===== src/rtl/cnt_en_pkg.sv =====
// Shared types and helpers for the count-enable generator slice.
package cnt_en_pkg;

    typedef enum logic [0:0] {
        ST_STOP = 1'b0,
        ST_RUN  = 1'b1
    } cnt_en_state_t;

    // Counter width helper: never returns 0, so a 1-bit counter is the minimum.
    function automatic int unsigned clog2_min1(input int unsigned n);
        return (n < 2) ? 1 : unsigned'($clog2(n));
    endfunction

endpackage


===== src/rtl/btn_debounce.sv =====
// Button conditioner: 2-flop synchroniser, stability-count debouncer and a
// registered one-cycle pulse on each debounced rising edge.
module btn_debounce
    import cnt_en_pkg::*;
#(
    parameter int unsigned DB_CYCLES = 1000000
) (
    input  logic clk,
    input  logic rst,
    input  logic din,
    output logic dout,
    output logic rise
);

    localparam int unsigned   CW      = clog2_min1(DB_CYCLES);
    localparam logic [CW-1:0] CNT_MAX = CW'(DB_CYCLES - 1);

    logic          r_sync1;
    logic          r_sync2;
    logic          r_dout;
    logic          r_dout_q;
    logic          r_rise;
    logic [CW-1:0] r_cnt;

    always_ff @(posedge clk or negedge rst) begin
        if (!rst) begin
            r_sync1  <= 1'b0;
            r_sync2  <= 1'b0;
            r_dout   <= 1'b0;
            r_dout_q <= 1'b0;
            r_rise   <= 1'b0;
            r_cnt    <= '0;
        end else begin
            r_sync1  <= din;
            r_sync2  <= r_sync1;
            r_dout_q <= r_dout;
            r_rise   <= r_dout & ~r_dout_q;
            // Any sample that matches the accepted level restarts the stability count.
            if (r_sync2 == r_dout) begin
                r_cnt <= '0;
            end else if (r_cnt == CNT_MAX) begin
                r_dout <= r_sync2;
                r_cnt  <= '0;
            end else begin
                r_cnt <= r_cnt + CW'(1);
            end
        end
    end

    assign dout = r_dout;
    assign rise = r_rise;

endmodule


===== src/rtl/cnt_en_gen.sv =====
// Count-enable source for the digit counter: single-step pulses per button
// press, or free-running prescaled pulses started/stopped by the button.
module cnt_en_gen
    import cnt_en_pkg::*;
#(
    parameter int unsigned DB_CYCLES = 1000000,
    parameter int unsigned CLK_DIV   = 50000000
) (
    input  logic clk,
    input  logic rst,
    input  logic btn_raw,
    input  logic mode,
    output logic en,
    output logic btn_db,
    output logic running
);

    localparam int unsigned  PW      = clog2_min1(CLK_DIV);
    localparam logic [PW-1:0] PSC_MAX = PW'(CLK_DIV - 1);

    logic          w_press;
    logic          r_mode_s1;
    logic          r_mode_s2;
    cnt_en_state_t r_state;
    logic [PW-1:0] r_psc;
    logic          r_en;
    logic          r_running;

    btn_debounce #(
        .DB_CYCLES(DB_CYCLES)
    ) u_btn_debounce (
        .clk (clk),
        .rst (rst),
        .din (btn_raw),
        .dout(btn_db),
        .rise(w_press)
    );

    always_ff @(posedge clk or negedge rst) begin
        if (!rst) begin
            r_mode_s1 <= 1'b0;
            r_mode_s2 <= 1'b0;
        end else begin
            r_mode_s1 <= mode;
            r_mode_s2 <= r_mode_s1;
        end
    end

    always_ff @(posedge clk or negedge rst) begin
        if (!rst) begin
            r_state   <= ST_STOP;
            r_psc     <= '0;
            r_en      <= 1'b0;
            r_running <= 1'b0;
        end else begin
            r_en <= 1'b0;
            case (r_state)
                ST_STOP: begin
                    r_psc <= '0;
                    if (w_press) begin
                        if (r_mode_s2) begin
                            r_state   <= ST_RUN;
                            r_running <= 1'b1;
                        end else begin
                            r_en <= 1'b1;
                        end
                    end
                end
                ST_RUN: begin
                    // Leaving RUN (mode drop or press) suppresses a coincident wrap pulse.
                    if (!r_mode_s2 || w_press) begin
                        r_state   <= ST_STOP;
                        r_running <= 1'b0;
                        r_psc     <= '0;
                    end else if (r_psc == PSC_MAX) begin
                        r_en  <= 1'b1;
                        r_psc <= '0;
                    end else begin
                        r_psc <= r_psc + PW'(1);
                    end
                end
                default: begin
                    r_state   <= ST_STOP;
                    r_running <= 1'b0;
                    r_psc     <= '0;
                end
            endcase
        end
    end

    assign en      = r_en;
    assign running = r_running;

endmodule


===== config.mk =====
export PLATFORM = asap7
export DESIGN_NAME = cnt_en_gen
export DESIGN_NICKNAME = d
export VERILOG_FILES = /design/src/rtl/cnt_en_pkg.sv /design/src/rtl/btn_debounce.sv /design/src/rtl/cnt_en_gen.sv
export SDC_FILE = /design/constraint.sdc
export NUM_CORES = 1
export LEC_CHECK = 0
export ABC_AREA = 1
export BUFFER_PORTS_ARGS = -buffer_cell BUFx2_ASAP7_75t_R
export CAP_MARGIN = 20
export CORE_ASPECT_RATIO = 1.75
export CORE_MARGIN = 1.2
export CORE_UTILIZATION = 60
export CORNER = BC
export CTS_CLUSTER_SIZE = 30
export DETAILED_ROUTE_END_ITERATION = 12
export PLACE_DENSITY = 0.79
export SLEW_MARGIN = 20
export SYNTH_ARGS = -nofsm -noshare
export SYNTH_HDL_FRONTEND = slang
export SYNTH_SLANG_ARGS = --single-unit

===== constraint.sdc =====
# times in ps, capacitances in fF
create_clock -name clk -period 330 [get_ports clk]
set_input_delay 49.5 -clock clk [delete_from_list [all_inputs] [get_ports clk]]
set_output_delay 49.5 -clock clk [all_outputs]
set_load 1 [all_outputs]

======== Yosys cells after proc, flatten, opt, wreduce, memory -nomap -nowiden ========
Cells that the tools add are included.
storage, ports and cells
  input bits .............................. 4
  flip-flop bits (word level) ............. 56
  logic and storage cells ................. 46
operators by class
  equality and inequality tests ........... 6
  bitwise gates (word level) .............. 4
  add/subtract/negate cells ............... 2
  mux-type cells .......................... 18
  reductions and logical operators ........ 4
operator list
  cell                   number
  $mux 26                2
  $pmux 26 s2            1
  $mux 20                2
  $add 26x1->26 const B  1
  $eq 26x26->1 const B   1
  $add 20x1->20 const B  1
  $eq 20x20->1 const B   1
  $mux 1                 10
  $pmux 1 s2             3
  $ne 2x1->1 const B     2
  $not 1->1              3
  $reduce_and 3->1       1
  $ne 2x2->1 const B     1
  $reduce_and 2->1       1
  $and 1x1->1            1
  $eq 1x1->1             1
  $logic_not 1->1        1
  $logic_or 1x1->1       1

======== Longest topological paths before layout ========
Gate-level depths: netlist of the first run.
  word-level depth ........................ 4
  mapped depth ............................ 9

======== By module ========
From an unflattened synthesis of the first run, not the netlist that was laid out.
unflattened totals
  cells, all modules ...................... 353
  area, all modules ....................... 51.526 um^2
by module, submodules not included
  module        area an instance (um^2)  times used  cells an instance
  cnt_en_gen    29.612                   1           201
  btn_debounce  21.914                   1           152

======== Least setup slack after synthesis of the first run ========
No wires, ideal clock.
  path kind ............................... register -> register
  from .................................... reg r_psc[0]
  to ...................................... reg r_psc[15]
  setup slack ............................. 140.3 ps
  stages on the path, launching flop included .. 8
  arrival ................................. 174.6 ps
  data required time ...................... 314.9 ps
  buffers on the path ..................... 1
  cell sequence ........................... DFFASRHQNx1 -> NOR2x2 -> NAND2x2 -> NOR2x2 -> NAND3x2 -> OAI21x1 -> BUFx6f -> AOI21x1
between the ends
  word-level cells in the longest chain between the ends .. 4
  elaborated cells between the ends (all ways) .. 5
  classes of those cells .................. 1 x add/sub; 1 x eq/ne; 3 x mux
RTL lines
  what                                                  line                                text
  start: declaration                                    cnt_en_gen.sv:25                    logic [PW-1:0] r_psc;
  start signal: assignment                              cnt_en_gen.sv:79                    r_psc <= r_psc + PW'(1);
  $add 26x1->26 / $eq 26x26->1 (equally long branches)  cnt_en_gen.sv:79, cnt_en_gen.sv:75
  $mux 26 *                                             cnt_en_gen.sv:75                    end else if (r_psc == PSC_MAX) begin
  $mux 26 *                                             cnt_en_gen.sv:71                    if (!r_mode_s2 || w_press) begin
  $pmux 26 s2 *                                         cnt_en_gen.sv:57                    case (r_state)
Mark *: on every way between the ends. The rest lies on a longest branch, timed or not.
A chain may end at the register's enable or synchronous reset.

======== Final worst setup path of the first run ========
  from .................................... reg r_psc[15]
  to ...................................... reg r_psc[15]
Same word-level chain as after synthesis.

==> results of run 1 <==
## area by class of cell
cell class                      count  area, um^2  share of cell area
Multi-Input combinational cell    226        24.2               0.451
Sequential cell                    56        21.2               0.396
Tap cell                           86        2.51              0.0468
Tie cell                           56        2.45              0.0457
Inverter                           38        1.66              0.0310
Clock buffer                        7       0.816              0.0152
Timing Repair Buffer                9       0.671              0.0125
Clock inverter                      1      0.0729             0.00136
## repair_timing
action                                 CTS  global route
hold buffers                             0             2
endpoints found under the hold margin    0             2
setup buffers                            0             0
setup endpoints to repair                0             0
## cells in the mapped netlist (4+ instances only)
library cell   n  area share
NAND3x1       12       0.040
AOI21x1       13       0.032
AND2x2        16       0.029
INVx1         38       0.035
AND3x1        13       0.024
DFFASRHQNx1   56        0.45
XNOR2x2        5       0.017
XOR2x2         9       0.030
NOR3x1        12       0.040
AO21x1         5      0.0092
OA21x2         4      0.0086
NOR2x1        70        0.13
OAI21x1       12       0.029
NAND2x1       36       0.066
## per-stage QoR
step | std cells | worst slack, ps | util
after floorplan | 382 | 140 | -
after global routing | 479 | 78.3 | 0.689
final | 479 | 86.2 | 0.689
after detailed placement | 469 | 91.6 | 0.676
after CTS | 477 | 89.6 | 0.687
after global placement | 469 | 95.9 | 0.676
## logic make-up after synthesis
family	count (synthesis)	synth area share
flip-flops	56	0.445
AND/OR/NAND/NOR	175	0.371
AO/OA/AOI/OAI	37	0.0887
XOR/XNOR	14	0.0471
other	1	0.000917
buffers and inverters	44	0.0474
## per-layer routing
| metal | global-route usage | wire (um) | up-vias |
|---|---|---|---|
| M7 | 0 | 0 | - |
| M6 | 0 | 0 | 0 |
| M5 | 0.0211 | 17 | 0 |
| M4 | 0.0119 | 33 | 16 |
| M3 | 0.186 | 448 | 92 |
| M2 | 0.127 | 219 | 1579 |
| M1 | - | - | 1097 |
## worst paths after layout
| check | cells past startpoint | slack (ps) | from | to |
|---|---|---|---|---|
| max | 7 | 86 | r_psc[15]$_DFF_PN0_ | r_psc[15]$_DFF_PN0_ |
| min | 2 | 13 | btn_raw | u_btn_debounce.r_sync1$_DFF_PN0_ |
| max reg2reg | 7 | 86 | r_psc[15]$_DFF_PN0_ | r_psc[15]$_DFF_PN0_ |
| min reg2reg | 1 | 32 | u_btn_debounce.r_sync1$_DFF_PN0_ | u_btn_debounce.r_sync2$_DFF_PN0_ |
| max in group asynchronous | 1 | 256 | rst | u_btn_debounce.r_cnt[5]$_DFF_PN0_ |
| min in group asynchronous | 1 | 38 | rst | en$_DFF_PN0_ |
## worst max-delay path: cells and delay by family (launching register included)
| kind | cells | cell delay, ps |
|---|---|---|
| compound gates | 2 | 58 |
| flops | 1 | 56 |
| buf+inv | 1 | 41 |
| simple gates | 4 | 69 |
## report_power, final
| part | internal [mW] | leakage [nW] | switching [mW] | total, mW |
|---|---|---|---|---|
| clock | 0.0626 | 0.701 | 0.0789 | 0.141 |
| sequential | 0.145 | 5.66 | 0.00162 | 0.146 |
| combinational | 0.00281 | 15.4 | 0.0147 | 0.0175 |
==> results.txt, run 1 <==
CP Max Fanout -> 13
Worst VDD drop -> 2500 uV
Die H -> 14.2 um
Diode count -> 0
Vias -> 2784
RSZ-0062 raised after global routing -> no
Status -> complete, no violations
Root Driver -> BUFx4
H-tree levels -> 2
Slew HR -> 0.433
Number of port buffers -> 6
Share of layout cells above drive strength 1 -> 0.163
Fmax -> 4100 MHz
Flip-flop and latch count after synthesis -> 56
Ys flop type -> DFFASRHQNx1
Max Cap Viol -> 0
Clock slew at reported path FFs -> 22 ps
Die area -> 130 um^2
GRT Overall Usage -> 0.0726
CP max stage cell -> DFFASRHQNx1
Synth warn -> 1
Total wire length -> 718 um
Area grow syn2layout -> 12.3%
Number of flip-flops under the largest register name -> 26
Clock sink count -> 56
Critical path launch point type -> flip-flop
TNS Setup -> 0 ps
Total power -> 305 uW
GRT overflow -> 0
Worst-skew pair later-pin latency -> 45 ps
Setup Viol. Count Final -> 0
Mapped Area -> 47.7 um^2
Post-synth cell types -> 27
Drt wl/cell -> 1.50 um
Pwr Density -> 5700 nW/um^2
Setup Skew -> 3.44 ps
Post-route cell area -> 53.6 um^2
Worst-Margin Slew -> 182 ps
Gpl congestion -> 0.591
Reg with most FFs -> r_psc
Drt initial violations -> 32
Post-route minimum period -> 244 ps
Max Slew Vio Count -> 0
WP data required -> 363 ps
Die X -> 9.14 um
Antenna Nets Post-Route -> 0
Inserted Clock Buffers -> 5
Most frequent cells in the layout -> 70 x NOR2x1, 56 x DFFASRHQNx1, 56 x TIEHIx1
# nets final -> 396
Largest net degree at the start of global routing -> 57
Core ar. -> 77.7 um^2
Worst Hold Slack -> 13.5 ps
HP Class -> primary input to flip-flop
Worst stage delay on the critical path -> 56 ps
Pleak -> 21.8 nW
Fin. Hold Viols -> 0
# rows -> 43
CTS tree -> built
Most common cell after layout, fill and taps aside -> NOR2x1
Worst path cell trace -> NOR2x1 > NAND2x1 > NOR2x1 > NAND3x1 > OAI21x1 > BUFx3 > AOI21x1
CP most frequent cell -> NOR2x1
Regs by FF count -> r_psc x26, u_btn_debounce.r_cnt x20
Avg Cell Area, Syn -> 0.146 um^2
Clk buf depth -> 2
Tcrit/Tclk final -> 0.739
Post-cts resize count -> 0
DRC Markers -> 0
Arr. time, crit path -> 277 ps
Via/cell ratio -> 5.81
Area after DPL -> 52.5 um^2
Syn Inst Count -> 327
Critical path class -> flip-flop to flip-flop
Register area share after synthesis -> 0.445
First-pass GRT wire length -> 1220 um
Filler cells -> 405
Crit. End Element -> flip-flop
Top Ports -> 7
Vias in the first global route -> 2650
Drt pass-1 iters -> 3
Starting Density -> 0.613
Share of flip-flops with an asynchronous set or reset -> 1.00
DP Wirelength -> 565 um
Power figures use the tool's default switching activity.
==> run 2: changes to the inputs <==
==> constraint.sdc (replaced) <==
# times in ps, capacitances in fF
create_clock -name clk -period 230 [get_ports clk]
set_input_delay 34.5 -clock clk [delete_from_list [all_inputs] [get_ports clk]]
set_output_delay 34.5 -clock clk [all_outputs]
set_load 1 [all_outputs]
==> results.txt, run 2 (synthesis results as in run 1) <==
Regs by FF count -> r_psc x26, u_btn_debounce.r_cnt x20 (unchanged)
# nets final -> 403 (was 396)
Vias in the first global route -> 2821 (was 2650)
GRT Overall Usage -> 0.0738 (was 0.0726)
Worst Hold Slack -> 3.27 ps (was 13.5 ps)
Clock sink count -> 56 (unchanged)
Max Cap Viol -> 0 (unchanged)
Largest net degree at the start of global routing -> 32 (was 57)
Pwr Density -> 8160 nW/um^2 (was 5700 nW/um^2)
Worst VDD drop -> 6120 uV (was 2500 uV)
Post-cts resize count -> 0 (unchanged)
Crit. End Element -> flip-flop (unchanged)
Total wire length -> 731 um (was 718 um)
Fin. Hold Viols -> 0 (unchanged)
Diode count -> 0 (unchanged)
Antenna Nets Post-Route -> 0 (unchanged)
Arr. time, crit path -> 232 ps (was 277 ps)
Worst r2r src -> r_psc[0]$_DFF_PN0_ (was r_psc[15]$_DFF_PN0_)
Drt pass-1 iters -> 3 (unchanged)
Clock slew at reported path FFs -> 22 ps (about the same)
GRT overflow -> 0 (unchanged)
Setup Skew -> 3.36 ps (was 3.44 ps)
Inserted Clock Buffers -> 5 (unchanged)
Setup Buffers After CTS -> 0 (unchanged)
First-pass GRT wire length -> 1260 um (was 1220 um)
Slew HR -> 0.678 (was 0.433)
CP Max Fanout -> 6 (was 13)
Post-route minimum period -> 201 ps (was 244 ps)
TNS Setup -> 0 ps (unchanged)
Worst-skew pair later-pin latency -> 45 ps (about the same)
Max Slew Vio Count -> 0 (unchanged)
Crit path from -> r_psc[0]$_DFF_PN0_ (was r_psc[15]$_DFF_PN0_)
Root Driver -> BUFx4 (unchanged)
CTS tree -> built (unchanged)
Die area -> 130 um^2 (unchanged)
Critical path class -> flip-flop to flip-flop (unchanged)
Number of port buffers -> 6 (unchanged)
CTS Hold Buffers Added -> 4 (was 0)
Setup Viol. Count Final -> 0 (unchanged)
HP Class -> primary input to asynchronous set/reset pin (was primary input to flip-flop)
RSZ-0062 raised after global routing -> no (unchanged)
Die H -> 14.2 um (unchanged)
Most frequent cells in the layout -> 70 x NOR2x1, 56 x DFFASRHQNx1, 56 x TIEHIx1 (unchanged)
Gpl congestion -> 0.536 (was 0.591)
Tcrit/Tclk final -> 0.875 (was 0.739)
Core ar. -> 77.7 um^2 (unchanged)
Worst-Margin Slew -> 103 ps (was 182 ps)
Area grow syn2layout -> 13.9% (was 12.3%)
Clk buf depth -> 2 (unchanged)
Die X -> 9.14 um (unchanged)
Top Ports -> 7 (unchanged)
# rows -> 43 (unchanged)
Drt initial violations -> 11 (was 32)
DRC Markers -> 0 (unchanged)
H-tree levels -> 2 (unchanged)
Fmax -> 4970 MHz (was 4100 MHz)
Pleak -> 22.8 nW (was 21.8 nW)
WP data required -> 261 ps (was 363 ps)
Number of flip-flops under the largest register name -> 26 (unchanged)
Via/cell ratio -> 5.76 (was 5.81)
Starting Density -> 0.613 (unchanged)
Reg with most FFs -> r_psc (unchanged)
Critical path launch point type -> flip-flop (unchanged)
Status -> complete, no violations (unchanged)
Vias -> 2800 (was 2784)
Share of layout cells above drive strength 1 -> 0.178 (was 0.163)
Drt wl/cell -> 1.50 um (about the same)
Most common cell after layout, fill and taps aside -> NOR2x1 (unchanged)
Final Util -> 0.699 (was 0.689)
DP Wirelength -> 577 um (was 565 um)
run 2: stage by stage:
stage / setup WS [ps] / instance area [um^2] / total power, mW / cells
floorplan: 40.3 / 50.1 / 0.232 / 382
global placement: 36.1 / 53.1 / 0.242 / 474
detailed placement: 33.2 / 53.1 / 0.242 / 474
CTS: 29.5 / 54.3 / 0.445 / 486
global route: 19.1 / 54.3 / 0.457 / 486
finish: 28.8 / 54.3 / 0.443 / 486
run 2: worst paths after layout:
check	endpoint	slack [ps]	cells after the start
max	r_psc[13]$_DFF_PN0_	29	7
max reg2reg	r_psc[13]$_DFF_PN0_	29	7
min	running$_DFFE_PN0P_	3	1
min in group clk	r_mode_s1$_DFF_PN0_	11	3
min reg2reg	r_mode_s2$_DFF_PN0_	31	1
max in group asynchronous	r_psc[6]$_DFF_PN0_	163	2
run 2: area by class of cell:
class / count / area [um^2]
clock inverters: 1 / 0.0729
flip-flops and latches: 56 / 21.2
clock buffers: 7 / 0.860
repair buffers: 16 / 1.37
inverters: 38 / 1.66
fillers: 430 / 23.4
multi-input cells: 226 / 24.2
tie cells: 56 / 2.45
well taps: 86 / 2.51
run 2: power by group:
group	switching [mW]	total, mW	leakage (nW)	internal, mW
combinational	0.0216	0.0270	16.4	0.00545
sequential	0.00236	0.210	5.66	0.208
clock	0.112	0.206	0.734	0.0940
total	0.136	0.443	22.8	0.307
run 2: routing by layer:
| metal | vias to the layer above | wire length (um) | track usage |
|---|---|---|---|
| M7 | - | 0 | 0 |
| M6 | 0 | 0 | 0 |
| M5 | 0 | 15 | 0.0214 |
| M4 | 14 | 26 | 0.0113 |
| M3 | 91 | 467 | 0.196 |
| M2 | 1584 | 222 | 0.122 |
| M1 | 1111 | - | - |
run 2: critical path, cell delays in order, from the launching register on:
cell	delay, ps
DFFASRHQNx1	53
NOR2x2	18
NAND2x2	21
NOR2x2	22
NAND2x1	23
NOR2x1	17
XOR2x2	24
NOR2x1	7
==> run 3: changes to the inputs <==
--- a/config.mk
+++ b/config.mk
@@ -12,6 +12,7 @@
 export CORE_MARGIN = 1.2
 export CORE_UTILIZATION = 60
 export CORNER = BC
+export CTS_BUF_LIST = BUFx8_ASAP7_75t_R
 export CTS_CLUSTER_SIZE = 30
 export DETAILED_ROUTE_END_ITERATION = 12
 export PLACE_DENSITY = 0.79
==> results.txt, run 3 (synthesis results as in run 1) <==
Status -> complete, no violations (unchanged)
Pleak -> 23.1 nW (was 22.8 nW)
Drt initial violations -> 12 (was 11)
Critical path launch point type -> flip-flop (unchanged)
WHS Endpoint -> u_btn_debounce.r_sync1$_DFF_PN0_
Via/cell ratio -> 5.83 (was 5.76)
Vias -> 2820 (was 2800)
Reg with most FFs -> r_psc (unchanged)
Max Slew Vio Count -> 0 (unchanged)
Fmax -> 5010 MHz (was 4970 MHz)
Final WS setup -> 30.3 ps (was 28.8 ps)
CP Max Fanout -> 6 (unchanged)
Filler cells -> 424 (was 430)
Fin. Hold Viols -> 0 (unchanged)
Gpl congestion -> 0.536 (unchanged)
Top layer in use -> M5 (unchanged)
Inserted Clock Buffers -> 5 (unchanged)
Post-route minimum period -> 200 ps (was 201 ps)
WL M2 -> 223 um (was 222 um)
Worst r2r src -> r_psc[0]$_DFF_PN0_ (unchanged)
First-pass GRT wire length -> 1270 um (was 1260 um)
Crit. End Element -> flip-flop (unchanged)
Antenna Nets Post-Route -> 0 (unchanged)
Diode count -> 0 (unchanged)
GRT overflow -> 0 (unchanged)
Top Ports -> 7 (unchanged)
Total wire length -> 739 um (was 731 um)
Core ar. -> 77.7 um^2 (unchanged)
Drt wl/cell -> 1.53 um (was 1.50 um)
Multi-input gate area -> 24.2 um^2 (unchanged)
Starting Density -> 0.613 (unchanged)
Clock slew at reported path FFs -> 15 ps (was 22 ps)
Die H -> 14.2 um (unchanged)
Die area -> 130 um^2 (unchanged)
Vias in the first global route -> 2813 (was 2821)
Total power -> 495 uW (was 443 uW)
Most common cell after layout, fill and taps aside -> NOR2x1 (unchanged)
Drt pass-1 iters -> 3 (unchanged)
Worst-Margin Slew -> 104 ps (was 103 ps)
TNS Setup -> 0 ps (unchanged)
Clock sink count -> 56 (unchanged)
CTS tree -> built (unchanged)
WP data required -> 254 ps (was 261 ps)
Clk buf depth -> 2 (unchanged)
Largest net degree at the start of global routing -> 32 (unchanged)
GRT Overall Usage -> 0.0746 (was 0.0738)
Number of flip-flops under the largest register name -> 26 (unchanged)
Pwr Density -> 9080 nW/um^2 (was 8160 nW/um^2)
Setup Viol. Count Final -> 0 (unchanged)
Cell Count, Final, Fillers Out -> 484 (was 486)
WHS Path Cells -> 2
Worst-skew pair later-pin latency -> 39 ps (was 45 ps)
# nets final -> 401 (was 403)
Tcrit/Tclk final -> 0.868 (was 0.875)
DRC Markers -> 0 (unchanged)
Min-delay src -> btn_raw
Number of port buffers -> 6 (unchanged)
Worst stage delay on the critical path -> 51 ps (was 53 ps)
Max Cap Viol -> 0 (unchanged)
M3 WL post-DR -> 470 um (was 467 um)
Reg2Reg Depth -> 7 (unchanged)
Setup Buffers After CTS -> 0 (unchanged)
Setup Skew -> 2.89 ps (was 3.36 ps)
Area grow syn2layout -> 14.3% (was 13.9%)
Most frequent cells in the layout -> 70 x NOR2x1, 56 x DFFASRHQNx1, 56 x TIEHIx1 (unchanged)
Regs by FF count -> r_psc x26, u_btn_debounce.r_cnt x20 (unchanged)
# rows -> 43 (unchanged)
Share of layout cells above drive strength 1 -> 0.173 (was 0.178)
Die X -> 9.14 um (unchanged)
Worst VDD drop -> 4180 uV (was 6120 uV)
Arr. time, crit path -> 224 ps (was 232 ps)
Worst reg-to-reg setup slack -> 30 ps (was 29 ps)
Register Area -> 21.2 um^2 (unchanged)
DP Wirelength -> 577 um (unchanged)
R2r endpoint -> r_psc[13]$_DFF_PN0_ (unchanged)
CP max stage cell -> DFFASRHQNx1 (unchanged)
Root Driver -> BUFx8 (was BUFx4)
RSZ-0062 raised after global routing -> no (unchanged)
Place WS -> 33.2 ps (unchanged)
Critical path class -> flip-flop to flip-flop (unchanged)
H-tree levels -> 2 (unchanged)
HP Class -> primary input to flip-flop (was primary input to asynchronous set/reset pin)
Worst path cell trace -> NOR2x2 > NAND2x2 > NOR2x2 > NAND2x1 > NOR2x1 > XOR2x2 > NOR2x1 (unchanged)
Dpl cells -> 474 (unchanged)
Slew HR -> 0.676 (was 0.678)
DR WL M4 -> 29 um (was 26 um)
[run 3: how the worst max path moves through the flow]
stage	start	end	cells past startpoint
finish	r_psc[0]$_DFF_PN0_	r_psc[13]$_DFF_PN0_	7
global route	u_btn_debounce.r_cnt[0]$_DFF_PN0_	u_btn_debounce.r_cnt[14]$_DFF_PN0_	7
CTS	r_psc[0]$_DFF_PN0_	r_psc[13]$_DFF_PN0_	7
detailed placement	r_psc[0]$_DFF_PN0_	r_psc[13]$_DFF_PN0_	7
global placement	r_psc[0]$_DFF_PN0_	r_psc[13]$_DFF_PN0_	7
floorplan	r_psc[0]$_DFF_PN0_	r_psc[15]$_DFF_PN0_	7
[run 3: through the flow]
stage	cell area, um^2	util	hold WS, ps
after floorplan	50.1	-	17.6
after global placement	53.1	0.683	30.9
after detailed placement	53.1	0.683	32.5
after CTS	54.5	0.701	6.17
after global routing	54.5	0.701	4.57
final	54.5	0.701	6.02
[run 3: final cells by class]
class	instances	area share
multi-input cells	226	0.443
flip-flops and latches	56	0.389
well taps	86	0.0460
tie cells	56	0.0449
inverters	38	0.0305
clock buffers	7	0.0225
repair buffers	14	0.0225
clock inverters	1	0.00134
[run 3: repair_timing]
item | 4_1_cts | 5_1_grt
hold endpoints to repair | 2 | 0
hold buffers | 2 | 0
gates resized for setup | 0 | 0
[run 3: worst max-delay path: cells and delay by family (launching register included)]
family	cells	cell delay, ps
simple gates	6	108
xor+xnor	1	24
flops	1	51
[run 3: metal layers]
metal  track usage  up-vias
M1               -     1107
M3           0.196       99
M6               0        0
M2           0.124     1598
M4          0.0141       16
M5          0.0214        0
M7               0        -
[run 3: where the power goes]
group	internal, mW	switching [mW]	total [mW]
Sequential	0.209	0.00235	0.211
Clock	0.140	0.117	0.257
Combinational	0.00489	0.0215	0.0264
Total	0.354	0.141	0.495
